**config.mk**
```make
export PLATFORM = ihp-sg13g2
export DESIGN_NAME = s_fflopnvar
export DESIGN_NICKNAME = d
export VERILOG_FILES = /design/src/rtl/s_fflopnvar.sv
export SDC_FILE = /design/constraint.sdc
export NUM_CORES = 1
export LEC_CHECK = 0
export BUFFER_PORTS_ARGS = -buffer_cell sg13g2_buf_4
export CELL_PAD_IN_SITES_DETAIL_PLACEMENT = 1
export CELL_PAD_IN_SITES_GLOBAL_PLACEMENT = 1
export CORE_MARGIN = 18
export CORE_UTILIZATION = 52
export CTS_CLUSTER_DIAMETER = 120
export CTS_CLUSTER_SIZE = 4
export DETAILED_ROUTE_END_ITERATION = 6
export PLACE_DENSITY = 0.95
export SLEW_MARGIN = 30
export SYNTH_ARGS = -nofsm -noshare
export SYNTH_HDL_FRONTEND = slang
export SYNTH_SLANG_ARGS = --single-unit
```
**constraint.sdc**
```tcl
create_clock -name clk -period 3.1 [get_ports clk]
set_input_delay 0.62 -clock clk [delete_from_list [all_inputs] [get_ports clk]]
set_output_delay 0.62 -clock clk [all_outputs]
set_load 0.02 [all_outputs]
```
**src/rtl/s_fflopnvar.sv**
```systemverilog
// rtl/s_fflopnvar.sv - variable-depth delay line with per-stage valid bits.
// Occupancy counter is built only when S_FFLOPNVAR_OCC_EN is defined; otherwise occ is tied to 0.
module s_fflopnvar #(
  parameter int              SIZE    = 8,
  parameter int              MAXDLY  = 8,
  parameter int              DLYW    = 4,
  parameter logic [SIZE-1:0] RST_VAL = {SIZE{1'b0}}
) (
  input  logic            clk,
  input  logic            rst,
  input  logic            en,
  input  logic [DLYW-1:0] dly,
  input  logic            vi,
  input  logic [SIZE-1:0] d,
  output logic            vo,
  output logic [SIZE-1:0] qn,
  output logic [DLYW-1:0] occ,
  output logic            dly_err
);

  localparam logic [DLYW-1:0] MAXDLY_W = DLYW'(MAXDLY);

  logic [SIZE-1:0]   r_s [MAXDLY];
  logic [MAXDLY-1:0] r_v;
  logic [DLYW-1:0]   r_dly_q;

  logic [DLYW-1:0]   w_de;
  logic              w_chg;
  logic [SIZE-1:0]   w_stap;
  logic              w_vtap;

  assign dly_err = (dly > MAXDLY_W);
  assign w_de    = dly_err ? MAXDLY_W : dly;
  assign w_chg   = (dly != r_dly_q);

  // Tap select by comparison keeps the mux free of out-of-range indexing; de=0 is the bypass.
  always_comb begin
    w_stap = d;
    w_vtap = vi;
    for (int k = 0; k < MAXDLY; k++) begin
      if (w_de == DLYW'(k + 1)) begin
        w_stap = r_s[k];
        w_vtap = r_v[k];
      end
    end
  end

  assign qn = w_stap;
  assign vo = w_vtap & ~w_chg;

  always_ff @(posedge clk) begin
    if (rst) begin
      for (int k = 0; k < MAXDLY; k++) r_s[k] <= RST_VAL;
    end else if (en) begin
      r_s[0] <= d;
      for (int k = 1; k < MAXDLY; k++) r_s[k] <= r_s[k-1];
    end
  end

  // A delay change flushes every in-flight valid so no entry leaves at the wrong latency.
  always_ff @(posedge clk) begin
    if (rst) begin
      r_v     <= '0;
      r_dly_q <= '0;
    end else begin
      r_dly_q <= dly;
      if (w_chg) begin
        r_v <= '0;
      end else if (en) begin
        r_v[0] <= vi;
        for (int k = 1; k < MAXDLY; k++) r_v[k] <= r_v[k-1];
      end
    end
  end

`ifdef S_FFLOPNVAR_OCC_EN
  logic [DLYW-1:0] r_occ;

  always_ff @(posedge clk) begin
    if (rst || w_chg || (w_de == '0)) begin
      r_occ <= '0;
    end else if (en) begin
      r_occ <= r_occ + DLYW'(vi) - DLYW'(w_vtap);
    end
  end

  assign occ = r_occ;
`else
  assign occ = '0;
`endif

endmodule
```
Word-level counts from Yosys, hierarchy flattened --
Memory sizes are Yosys's and may differ from the RTL's. Cells that the tools add are included.
Word-level totals: register bits after elaboration 12, latch bits 0, bits in writable memories 64, ROM bits 0, input bits 16, output and inout port bits 14, logic and storage cells 54, memories kept 1
Cells by class: add/subtract/negate cells 0, $mul 0, div/mod/pow operators 0, order comparisons 1, equal/unequal tests 9, shifts and indexed selects 0, multiplexer cells 30, bitwise operators 10, reduce and logical (&&, ||, !) cells 1
Memories:
- r_s | words 8, bits a word 8, rd ports 8, clocked after Yosys merged registers in 0, wr ports 8, RTL line 23 | logic [SIZE-1:0] r_s [MAXDLY];
Operator list (count):
- $mux W8 | 16
- $eq A4 B3 Y1 const B | 4
- $mux W1 | 13
- $eq A4 B2 Y1 const B | 2
- $or A1 B1 Y1 | 8
- $eq A4 B1 Y1 const B | 1
- $eq A4 B4 Y1 const B | 1
- $gt A4 B4 Y1 const B | 1
- $mux W4 | 1
- $ne A4 B4 Y1 | 1
- $reduce_or A2 Y1 | 1
- $and A1 B1 Y1 | 1
- $not A1 Y1 | 1

Depth between registers and ports, before layout --
Gate-level depths: netlist (run 1).
word-level depth 12, gate-level depth with buffers 7

Worst setup path before layout (run 1) --
OpenSTA, ideal clock, no wires.
path kind input -> output, from input port dly[1], to output port qn[6], data arrival time 1.297 ns, data required time 2.480 ns, setup slack 1.183 ns, stages 6, cells stage by stage buf_8 > buf_16 > mux2_1 > a221oi_1 > and3_1 > o21ai_1
On the way: longest elaborated chain between the ends 11, elaborated cells between the ends (all ways) 18, those cells by class 1 x order compare; 8 x eq/ne; 9 x mux
Ends and longest elaborated chain:
- from (decl) | RTL line 12 | input logic [DLYW-1:0] dly,
- $gt A4 B4 Y1 | RTL line 32 | assign dly_err = (dly > MAXDLY_W);
- $mux W4 (*) | RTL line 33 | assign w_de = dly_err ? MAXDLY_W : dly;
- $eq A4 B1 Y1 | RTL line 41 | if (w_de == DLYW'(k + 1)) begin
- $mux W8 (7 in a row) | RTL line 41
- $mux W8 (*) | RTL line 41
- to (decl) | RTL line 16 | output logic [SIZE-1:0] qn,
Mark *: on every way between the ends. The rest lies on a longest branch, timed or not.

Worst setup path in the final report (run 1) --
from input port dly[0], to output port qn[7]
The elaborated chain is that of the path after synthesis.

==> key figures, run 1 <==
Outcome
  • Status: complete, but fails checks
  • Failing checks: fanout limit

Critical path
  • CP Launch Type: input pin
  • Worst reg-to-reg setup slack: 2.07 ns
  • Crit path max fanout: 8
  • Worst endpoint required time: 2.48 ns
  • Crit path kind: input pin to output port
  • CP Data Arrival Time: 1.87 ns
  • Critical Path Sink Type: output port

Route
  • DR WL Metal3: 5.80 mm
  • Final wirelength: ~16 mm
  • Routed wl Metal4: ~530 um
  • 1st-iter DRT viols: 220
  • DRC violations left: 0
  • DR vias: 3,678
  • Drt pass-1 iters: 4
  • Vias per cell: 5.97
  • Post-route ant nets: 0
  • Total routed wire length on the Metal2 layer: 9.21 mm
  • Routed WL per cell: 25.3 um

Finish
  • Fill count: 956
  • Layout cell share with drive strength beyond 1: about 7.5%
  • Diodes inserted: 0
  • Number of nets in the layout: 630
  • Core Util, Final: 62.7%
  • Synth-to-layout area growth: 15.8%

STA
  • Slew HR: 83.8%
  • RSZ-0062 raised after global routing: no
  • Pins over their fanout limit: 1
  • Final setup fails: 0
  • Skew final: 0.00615 ns
  • Post-layout min period: 2.49 ns
  • Max-slew violations: 0
  • Peak Freq: 402 MHz
  • WHS: ~0.32 ns
  • Fin crit share: 80.2%
  • Least-Margin Pin Slew: 0.405 ns
  • Final Hold Vio Count: 0
  • Final TNS setup: 0 ns

Global route
  • Vias in the first global route: 3,792
  • Total track usage: 9.19%
  • GRT overflow: 0
  • Global-route wire length before repair: 25.7 mm
  • Largest net degree at the start of global routing: 17
  • Initial antenna violation count: 0

Clocking
  • CTS Buffer Depth: 2
  • Clk sinks: 76
  • Htree depth: 4
  • Clk Latency, worst-skew pair: 0.34 ns
  • Clock Pin Slew Worst Setup and Hold Paths: 0.03 ns
  • Hold buffers post-CTS: 0
  • Resized cells post-CTS: 0
  • CTS buffer count: 17
  • CTS tree: done
  • Clock Tree Root: buf_4
  • Postcts setup bufs: 0

Die
  • Die W: 158 um
  • Tapcells: 0
  • Die height: 158 um
  • I/O pins: 30
  • Initial core utilization: between 50% and 60%
  • Core Box Area: 14,200 um^2
  • Die footprint: ~25,000 um^2
  • # rows: 31

Placement
  • Post-DP HPWL: 11.7 mm
  • Gpl congestion: 0.470
  • Port-buffer cells: 25

Logic synthesis
  • Netlist Area Pre-Place: 7680 um^2
  • Sequential element share of the synthesized area: 48.5%
  • Mean Syn Cell Area: 15.9 um^2
  • Cells after Synth: 484
  • Seq cells post-synth: 76
  • Ys flop type: dfrbpq_1
  • Ranking of synthesized cells by area: dfrbpq_1 (48%), a21oi_1 (9.4%), nand2b_1 (8.5%), nand2_1 (6.8%), a221oi_1 (3.6%)
  • Area leader, netlist: dfrbpq_1
  • Top cell type's share of synthesized area: roughly half
  • Yosys cell types: 30
  • Synth warn: 1

Job
  • Total of max-cap violations: 0

Power and ir drop
  • Power Total: 0.00217 W
  • Power Density: between 200 and 250 nW/um^2
  • IR drop worst, VDD: approximately 5200 uV
  • Leak: slightly above 300 nW

Hold path
  • Hold Path Class: register to register
-- routing by layer --
| layer | track usage, % | vias up | share of wire [%] |
|---|---|---|---|
| Metal2 | 25.9 | 1704 | 59 |
| Metal5 | 0 | - | 0.33 |
| Metal1 | - | 1884 | - |
| Metal3 | 12.4 | 87 | 37 |
| Metal4 | 0 | 3 | 3.4 |
-- metrics by stage --
step,std cells,instance area [um^2],worst slack (ns)
4_1_cts,616,8890,0.614
5_1_grt,616,8890,0.474
2_1_floorplan,562,8250,1.18
3_5_place_dp,595,8480,0.653
6_report,616,8890,0.614
3_3_place_gp,595,8480,0.675
-- flip-flops by register name, indices dropped and copies added, names as in the netlist --
signal   flops
r_s         64
r_dly_q      4
r_v          8
-- area by class of cell --
type | instances | area (um^2) | share of cell area (%)
clock buffer | 17 | 392 | 4.41
sequential | 76 | 3720 | 41.9
clock inverter | 4 | 21.8 | 0.245
tie | 80 | 581 | 6.53
inverter | 4 | 39.9 | 0.449
timing repair buffer | 80 | 762 | 8.57
multi-input combinational | 355 | 3370 | 37.9
-- cell usage in the layout (no fill, tap or decap), drive strengths merged --
| cell type | Yosys | routed |
|---|---|---|
| nand2 | 72 | 72 |
| nand3b | 8 | 8 |
| nor2b | 15 | 15 |
| a221oi | 19 | 19 |
| tielo | 1 | 4 |
| o21ai | 12 | 12 |
| dfrbpq | 76 | 76 |
| nand2b | 72 | 72 |
| or2 | 10 | 10 |
| a21o | 8 | 8 |
| and2 | 4 | 4 |
| buf | 47 | 97 |
| nand3 | 3 | 3 |
| a22oi | 8 | 8 |
| inv | 4 | 8 |
| xor2 | 3 | 3 |
| xnor2 | 1 | 1 |
| nor3 | 2 | 2 |
| and3 | 1 | 1 |
| mux2 | 10 | 10 |
| nand4 | 7 | 7 |
| tiehi | 1 | 76 |
| a21oi | 80 | 80 |
| nor2 | 20 | 20 |
-- cell usage after synthesis, types with 2 or more instances --
cell,instances
buf_8,5
nor3_2,2
nand3b_1,8
inv_1,2
nand2_1,72
nor2b_1,15
a221oi_1,19
buf_2,15
xor2_1,3
a21oi_1,80
nor2_1,20
a21o_1,8
buf_1,20
nand4_1,7
o21ai_1,12
mux2_1,10
buf_4,6
a22oi_1,8
dfrbpq_1,76
nand3_1,3
and2_1,4
or2_1,10
nand2b_1,72
-- worst paths after layout --
| path | from | depth (start not counted) | to |
|---|---|---|---|
| worst min-delay path | r_s[0][59] | 2 | r_s[0][59] |
| worst min register to register | r_s[0][59] | 2 | r_s[0][59] |
| worst max-delay path | dly[0] | 7 | qn[7] |
| worst max register to register | r_dly_q[1] | 4 | r_v[7] |
-- power by group --
group	switching [W]	internal (W)
Combinational	0.0000940	0.0000665
Clock	0.000268	0.000393
Sequential	0.00000736	0.00134
Total	0.000369	0.00180
-- critical path, cell delays in order --
cell and delay, ns:
buf_4 0.08, buf_1 0.17, nor2b_1 0.40, a221oi_1 0.18, or2_1 0.13, o21ai_1 0.13, buf_4 0.15
-- cell families (layout without fill, tap and decap cells) --
| logic type | after synthesis | in the layout | share of synthesized area, % |
|---|---|---|---|
| DFF | 76 | 76 | 48.5 |
| muxes | 10 | 10 | 2.36 |
| AOI/OAI and AO/OA | 127 | 127 | 16.9 |
| xor gates and xnor gates | 4 | 4 | 0.756 |
| and+or+nand+nor | 214 | 214 | 23.9 |
| buffers and inverters | 51 | 105 | 7.44 |
| other | 2 | 80 | 0.189 |
Power figures use the tool's default switching activity.
==> run 2, diff against run 1 <==
--- a/config.mk
+++ b/config.mk
@@ -9,11 +9,11 @@
 export CELL_PAD_IN_SITES_DETAIL_PLACEMENT = 1
 export CELL_PAD_IN_SITES_GLOBAL_PLACEMENT = 1
 export CORE_MARGIN = 18
-export CORE_UTILIZATION = 52
+export CORE_UTILIZATION = 44
 export CTS_CLUSTER_DIAMETER = 120
 export CTS_CLUSTER_SIZE = 4
 export DETAILED_ROUTE_END_ITERATION = 6
-export PLACE_DENSITY = 0.95
+export PLACE_DENSITY = 0.87
 export SLEW_MARGIN = 30
 export SYNTH_ARGS = -nofsm -noshare
 export SYNTH_HDL_FRONTEND = slang
==> constraint.sdc (replaced) <==
create_clock -name clk -period 2.1 [get_ports clk]
set_input_delay 0.42 -clock clk [delete_from_list [all_inputs] [get_ports clk]]
set_output_delay 0.42 -clock clk [all_outputs]
set_load 0.02 [all_outputs]
==> run 2 against run 1 <==
  * The flow still finishes with violations (fanout limit)
  * Routed wire length up 0.11%
  * Sequential share of layout area shrank 0.25 points
  * First-iteration DRC count increased by 12%
  * Clock power is 46% higher
  * Cell count is 0.97% higher
  * Largest cell class unchanged
  * Highest routed layer is now Metal4
==> key figures, run 2 (same netlist as run 1, synthesis figures left out) <==
Clocking
  • Htree depth: 4 (unchanged)
  • Clk Latency, worst-skew pair: 0.34 ns (about the same)
  • CTS buffer count: 17 (unchanged)
  • Clock Pin Slew Worst Setup and Hold Paths: 0.03 ns (about the same)
  • Clock Tree Root: buf_4
  • Clk sinks: 76 (unchanged)
  • Postcts setup bufs: 0 (unchanged)
  • CTS Buffer Depth: 2 (unchanged)
  • Hold buffers post-CTS: 0 (unchanged)
  • Resized cells post-CTS: 0 (unchanged)
  • CTS tree: done

STA
  • Max-slew violations: 0 (unchanged)
  • Slew HR: 87.0% (+3.2 points)
  • Pins over their fanout limit: 1 (unchanged)
  • Skew final: 0.00767 ns (+0.00151 ns)
  • Final setup fails: 0 (unchanged)
  • Fin crit share: 88.2%
  • Post-layout min period: about 1.9 ns
  • WHS: 0.225 ns (-0.0903 ns)
  • Final TNS setup: 0 ns (unchanged)
  • Peak Freq: 540 MHz
  • RSZ-0062 raised after global routing: no
  • Least-Margin Pin Slew: 0.325 ns (-0.0805 ns)
  • Final Hold Vio Count: 0 (unchanged)

Global route
  • Vias in the first global route: 3,840 (+1.3%)
  • Global-route wire length before repair: 25.2 mm (-2.0%)
  • Largest net degree at the start of global routing: 17 (unchanged)
  • Total track usage: 7.82% (-1.4 points)
  • GRT overflow: 0 (unchanged)
  • Initial antenna violation count: 0 (unchanged)

Critical path
  • CP delay by family, top: buffers and inverters
  • Slowest stage cell, crit path: mux2_1
  • WP depth: 8 (+1)
  • Critical Path Sink Type: output port
  • Worst reg2reg path depth: 4 (unchanged)
  • Critical-path cell list: buf_4 > buf_1 > buf_1 > mux2_1 > a221oi_1 > a21o_1 > a21oi_1 > buf_4
  • Crit path largest cell delay: 0.19 ns (-0.21 ns)
  • Reg-to-Reg Start: r_dly_q[1]
  • CP Data Arrival Time: 1.43 ns (-0.44 ns)
  • Crit path max fanout: 8 (unchanged)
  • CP Launch Type: input pin
  • Crit path kind: input pin to output port
  • Critical R2R Capture: r_v[7]
  • Worst reg-to-reg setup slack: 1.12 ns (-0.95 ns)
  • Worst endpoint required time: 1.68 ns (-0.80 ns)
  • Crit path buf inv count: 4 (+1)

Outcome
  • Status: complete, but fails checks
  • Failing checks: fanout limit

Route
  • Drt pass-1 iters: 4 (unchanged)
  • Post-route ant nets: 0 (unchanged)
  • Routed WL per cell: 25.1 um (-0.86%)
  • Final wirelength: 15.6 mm (+0.11%)
  • Routed wl Metal4: 441 um (-17%)
  • Vias per cell: 5.83 (-2.3%)
  • Total routed wire length on the Metal2 layer: 8.74 mm (-5.1%)
  • DR vias: 3,628 (-1.4%)
  • DRC violations left: 0 (unchanged)
  • DR WL Metal3: 6.43 mm (+11%)
  • 1st-iter DRT viols: 246 (+12%)

Placement
  • Port-buffer cells: 25 (unchanged)
  • Gpl congestion: 0.469 (about the same)
  • Post-DP HPWL: 12.3 mm (+4.8%)

Power and ir drop
  • IR drop worst, VDD: 5030 uV (-3.5%)
  • Power Total: 0.00320 W (+47%)
  • Power Density: 357 nW/um^2 (+46%)
  • Leak: 473 nW (+56%)

Hold path
  • Hold path cells: 2 (unchanged)
  • Worst Hold End: r_s[0][58]
  • Hold Path Class: input pin to register
  • Hold_sp: rst

Die
  • Die footprint: 28,300 um^2 (+14%)
  • Tapcells: 0 (unchanged)
  • Die W: 168 um (+6.7%)
  • # rows: 34 (+9.7%)
  • Core Box Area: 16,900 um^2 (+19%)
  • Die height: 168 um (+6.7%)
  • Initial core utilization: 45.4% (-8.7 points)
  • I/O pins: 30 (unchanged)

Job
  • Total of max-cap violations: 0 (unchanged)

Finish
  • Diodes inserted: 0 (unchanged)
  • Most flop-heavy register: r_s
  • Most common cell after layout, fill and taps aside: a21oi_1
  • Synth-to-layout area growth: 16.5%
  • Layout cell share with drive strength beyond 1: 8.36% (+0.89 points)
  • Most frequent cells in the layout: a21oi_1 (80), dfrbpq_1 (76), tiehi (76)
  • Max reg flops: 64 (unchanged)
  • Number of nets in the layout: 636 (+0.95%)
  • Core Util, Final: 52.9% (-9.8 points)
  • Top flop regs: r_s (64), r_v (8), r_dly_q (4)
[run 2: cell types whose count changed in the layout (fill, tap and decap cells not counted), sizes merged]
| cell | before | now |
|---|---|---|
| buf | 97 | 103 |
[run 2: per-stage QoR]
| step | setup WS [ns] | cell area (um^2) | std cells |
|---|---|---|---|
| floorplan | 0.583 | 8250 | 562 |
| global placement | 0.291 | 8530 | 601 |
| detailed placement | 0.255 | 8530 | 601 |
| CTS | 0.250 | 8950 | 622 |
| global route | 0.143 | 8950 | 622 |
| finish | 0.249 | 8950 | 622 |
[run 2: cell type report]
cell class,instances,area [um^2]
fill,1175,7960
sequential,76,3720
multi-input combinational,355,3370
timing repair buffer,86,816
tie,80,581
clock buffer,17,392
inverter,4,39.9
clock inverter,4,21.8
[run 2: how the worst max path moves through the flow]
stage | startpoint | end | slack (ns)
final | dly[0] | vo | 0.25
after global routing | dly[2] | qn[7] | 0.14
after floorplan | dly[1] | qn[6] | 0.58
after CTS | dly[2] | qn[7] | 0.25
after detailed placement | dly[2] | qn[7] | 0.26
after global placement | dly[2] | qn[7] | 0.29
[run 2: per-layer routing]
layer	GRT usage, %	vias up	part of all wire, %
Metal3	11.5	67	41
Metal5	0	-	0
Metal2	20.8	1663	56
Metal1	-	1898	-
Metal4	0.0484	0	2.8
[run 2: power by group]
group / switching [W] / internal (W)
Sequential: 0.0000106 / 0.00198
Combinational: 0.000138 / 0.000101
Clock: 0.000385 / 0.000580
==> run 3, diff against run 2 <==
--- a/config.mk
+++ b/config.mk
@@ -5,15 +5,17 @@
 export SDC_FILE = /design/constraint.sdc
 export NUM_CORES = 1
 export LEC_CHECK = 0
-export BUFFER_PORTS_ARGS = -buffer_cell sg13g2_buf_4
+export ABC_AREA = 1
+export BUFFER_PORTS_ARGS = -buffer_cell sg13g2_buf_2
+export CAP_MARGIN = 20
 export CELL_PAD_IN_SITES_DETAIL_PLACEMENT = 1
 export CELL_PAD_IN_SITES_GLOBAL_PLACEMENT = 1
 export CORE_MARGIN = 18
-export CORE_UTILIZATION = 44
+export CORE_UTILIZATION = 42
 export CTS_CLUSTER_DIAMETER = 120
 export CTS_CLUSTER_SIZE = 4
 export DETAILED_ROUTE_END_ITERATION = 6
-export PLACE_DENSITY = 0.87
+export PLACE_DENSITY = 0.86
 export SLEW_MARGIN = 30
 export SYNTH_ARGS = -nofsm -noshare
 export SYNTH_HDL_FRONTEND = slang
==> run 3 against run 2 <==
  * The run still ends with fanout limit unresolved
  * Synthesized area fell by 6.1%
  * Clock-buffer cell count did not move
  * Register-to-register slack got worse by 0.07 ns
  * Synthesized cell count rose by 7.2%
  * Sequential power barely moved
  * Setup slack got worse by 0.15 ns
  * Critical path type unchanged
==> key figures, run 3 <==
Outcome
  • Status: complete, but fails checks
  • Failing checks: fanout limit

Finish
  • Most flop-heavy register: r_s
  • Synth-to-layout area growth: 20.3%
  • Area of the multi-input gates: 2830 um^2 (-16%)
  • Most common cell after layout, fill and taps aside: nand2_1
  • FF/Latch Area: 3720 um^2 (unchanged)
  • Top flop regs: r_s (64), r_v (8), r_dly_q (4)
  • Layout cell share with drive strength beyond 1: 11.9% (+3.6 points)
  • Diodes inserted: 0 (unchanged)
  • Post-route cell area: 8680 um^2 (-3.0%)
  • Most frequent cells in the layout: nand2_1 (159), dfrbpq_1 (76), tiehi (76)
  • Max reg flops: 64 (unchanged)
  • Fill count: 1,249 (+6.3%)
  • Number of nets in the layout: 684 (+7.5%)

Die
  • Core Box Area: 16,800 um^2 (-0.73%)
  • Initial core utilization: 43.0% (-2.5 points)
  • # rows: 34 (unchanged)
  • I/O pins: 30 (unchanged)
  • Die W: 167 um (-0.66%)
  • Tapcells: 0 (unchanged)
  • Die footprint: 27,900 um^2 (-1.3%)
  • Die height: 167 um (-0.66%)

Power and ir drop
  • Seq pwr share: 62.7% (+0.4 points)
  • Int Pwr: 0.00263 W (-1.1%)
  • Combinational fraction of design power: 6.8% (-0.7 points)
  • IR drop worst, VDD: 4950 uV (-1.5%)
  • Leak: 467 nW (-1.3%)
  • Power Density: 366 nW/um^2 (+2.4%)
  • Sw Pwr: 0.000542 W (+1.5%)
  • Sw frac: 17.1% (+0.37 points)
  • Clk pwr share: 30.4% (+0.2 points)

STA
  • Peak Freq: 500 MHz (-7.5%)
  • Skew final: 0.00450 ns (-0.00317 ns)
  • Post-layout min period: 2.00 ns (+0.149 ns)
  • Final setup fails: 0 (unchanged)
  • Final Hold Vio Count: 0 (unchanged)
  • Fin crit share: 95.3% (+7.1 points)
  • Pins over their fanout limit: 1 (unchanged)
  • Max-slew violations: 0 (unchanged)
  • WHS: 0.262 ns (+0.0367 ns)
  • Least-Margin Pin Slew: 0.363 ns (+0.0383 ns)
  • Slew HR: 85.5% (-1.5 points)

Critical path
  • Worst endpoint required time: 1.68 ns (about the same)
  • CP Launch Type: input pin
  • Critical Path Sink Type: output port
  • Crit path largest cell delay: 0.20 ns (about the same)
  • Crit path kind: input pin to output port
  • Most used cell, CP: nand2_1
  • Critical R2R Capture: r_v[2]
  • Reg-to-Reg Start: r_dly_q[1]
  • Worst reg-to-reg setup slack: 1.05 ns (-0.07 ns)
  • Slowest stage cell, crit path: nor2_2
  • Critical path launch point: dly[3]
  • CP Data Arrival Time: 1.58 ns (+0.15 ns)
  • Crit path max fanout: 7 (-1)
  • Worst reg2reg path depth: 4 (unchanged)
  • Critical-path cell list: buf_2 > inv_1 > nand3_1 > nor2_2 > buf_1 > a21oi_1 > nand2_1 > nand2_2 > nand2_2 > nand2_2 > nand2_1 > nand2_1 > nand2_1 > nand2_1 > buf_2
  • Worst setup endpoint: qn[0]

Route
  • 1st-iter DRT viols: 163 (-34%)
  • Drt pass-1 iters: 4 (unchanged)
  • DRC violations left: 0 (unchanged)
  • Final wirelength: 14.3 mm (-8.6%)
  • Routed wl Metal4: 136 um (-69%)
  • Total routed wire length on the Metal2 layer: 8.46 mm (-3.2%)
  • Vias per cell: 5.23 (-10%)
  • Post-route ant nets: 0 (unchanged)
  • Routed WL per cell: 21.3 um (-15%)
  • DR WL Metal3: 5.67 mm (-12%)
  • DR vias: 3,501 (-3.5%)
  • Highest routed layer: Metal4

Placement
  • Gpl congestion: 0.472 (+0.64%)
  • Port-buffer cells: 25 (unchanged)
  • Post-DP HPWL: 10.7 mm (-13%)
  • Placed cell areas: 8080 um^2 (-5.3%)

Logic synthesis
  • Top cell type's share of synthesized area: 51.6% (+3.2 points)
  • Synth warn: 1 (unchanged)
  • Yosys cell types: 20 (-33%)
  • Cells after Synth: 519 (+7.2%)
  • Mean Syn Cell Area: 13.9 um^2 (-12%)
  • Netlist Area Pre-Place: 7210 um^2 (-6.1%)
  • Most instantiated library cell after synthesis: nand2_1
  • Post-synth top cells: nand2_1 (176), dfrbpq_1 (76), inv_1 (73), o21ai_1 (65), a21oi_1 (56)
  • Sequential element share of the synthesized area: 51.6% (+3.2 points)
  • Area leader, netlist: dfrbpq_1
  • Ranking of synthesized cells by area: dfrbpq_1 (52%), nand2_1 (18%), o21ai_1 (8.2%), a21oi_1 (7.0%), inv_1 (5.5%)
  • Seq cells post-synth: 76 (unchanged)
  • Ys flop type: dfrbpq_1

Global route
  • Initial antenna violation count: 0 (unchanged)
  • Global-route wire length before repair: 22.8 mm (-9.6%)
  • Largest net degree at the start of global routing: 17 (unchanged)
  • Total track usage: 6.99% (-0.83 points)
  • GRT overflow: 0 (unchanged)
  • Vias in the first global route: 3,754 (-2.2%)

Hold path
  • Hold Path Class: input pin to register

Clocking
  • Clock Pin Slew Worst Setup and Hold Paths: 0.03 ns (about the same)
  • Clk Latency, worst-skew pair: 0.33 ns (about the same)
  • Htree depth: 4 (unchanged)
  • Clk sinks: 76 (unchanged)
  • CTS tree: done
  • CTS Buffer Depth: 2 (unchanged)
  • Clock Tree Root: buf_4
  • Hold buffers post-CTS: 0 (unchanged)
  • CTS buffer count: 17 (unchanged)

Job
  • Total of max-cap violations: 0 (unchanged)
run 3: cell types whose count changed in the layout (fill, tap and decap cells not counted), sizes merged, moves of 16 or more:
| cell | previous run | this run |
|---|---|---|
| inv | 8 | 79 |
| o21ai | 12 | 65 |
| nand2b | 72 | 0 |
| a221oi | 19 | 0 |
| nand3 | 3 | 19 |
| nand2 | 72 | 178 |
| a21oi | 80 | 56 |
run 3: routing by layer:
metal / GRT usage, % / vias to the layer above
Metal1: - / 1907
Metal2: 19.0 / 1558
Metal4: 0.0653 / 0
Metal5: 0 / -
Metal3: 9.98 / 36
run 3: critical path: cells and delay by family:
kind / cells / cell delay (ns)
compound gates: 1 / 0.05
simple gates: 10 / 0.73
buf+inv: 4 / 0.40
run 3: worst min-delay path by stage:
stage	from	endpoint	slack [ns]	cells past startpoint
6_report	rst	r_dly_q[1]	0.26	2
3_3_place_gp	r_s[0][10]	r_s[0][10]	0.28	2
2_1_floorplan	r_s[0][10]	r_s[0][10]	0.27	2
5_1_grt	rst	r_dly_q[2]	0.24	2
4_1_cts	rst	r_dly_q[2]	0.25	2
3_5_place_dp	r_s[0][25]	r_s[0][25]	0.28	2
run 3: power groups by stage:
stage	logic, W	registers, W	clock network [W]
floorplan	0.000132	0.00201	0
global placement	0.000192	0.00201	0
detailed placement	0.000200	0.00201	0
CTS	0.000202	0.00199	0.000986
global route	0.000246	0.00199	0.00105
finish	0.000217	0.00199	0.000965
run 3: per-stage QoR:
| stage | instances | power (W) | utilization [%] | TNS [ns] | setup WS [ns] |
|---|---|---|---|---|---|
| final | 670 | 0.00317 | 51.7 | 0 | 0.0996 |
| after global routing | 670 | 0.00328 | 51.7 | -0.184 | -0.0532 |
| after CTS | 658 | 0.00318 | 50.7 | 0 | 0.0221 |
| after detailed placement | 637 | 0.00221 | 48.2 | -0.0864 | -0.0559 |
| after global placement | 637 | 0.00220 | 48.2 | 0 | 0.0525 |
| after floorplan | 597 | 0.00214 | - | 0 | 0.365 |
run 3: cells by family after synthesis:
group                  synth area share (%)
AO/OA/AOI/OAI                          15.2
buffers and inverters                  9.91
other                                 0.201
flip-flops                             51.6
AND/OR/NAND/NOR                        22.2
XOR/XNOR                              0.805
run 3: what timing repair did:
item | 4_1_cts | 5_1_grt
endpoints found under the setup margin | 2 | 9
resized for setup | 1 | 25
setup buffers | 0 | 12
pin swaps | 1 | 4
run 3: cell type report:
| class | instances | share of cell area, % |
|---|---|---|
| clock buffer | 17 | 4.52 |
| clock inverter | 4 | 0.251 |
| inverter | 75 | 4.79 |
| multi-input combinational | 336 | 32.7 |
| sequential | 76 | 42.9 |
| tie | 80 | 6.69 |
| timing repair buffer | 82 | 8.18 |
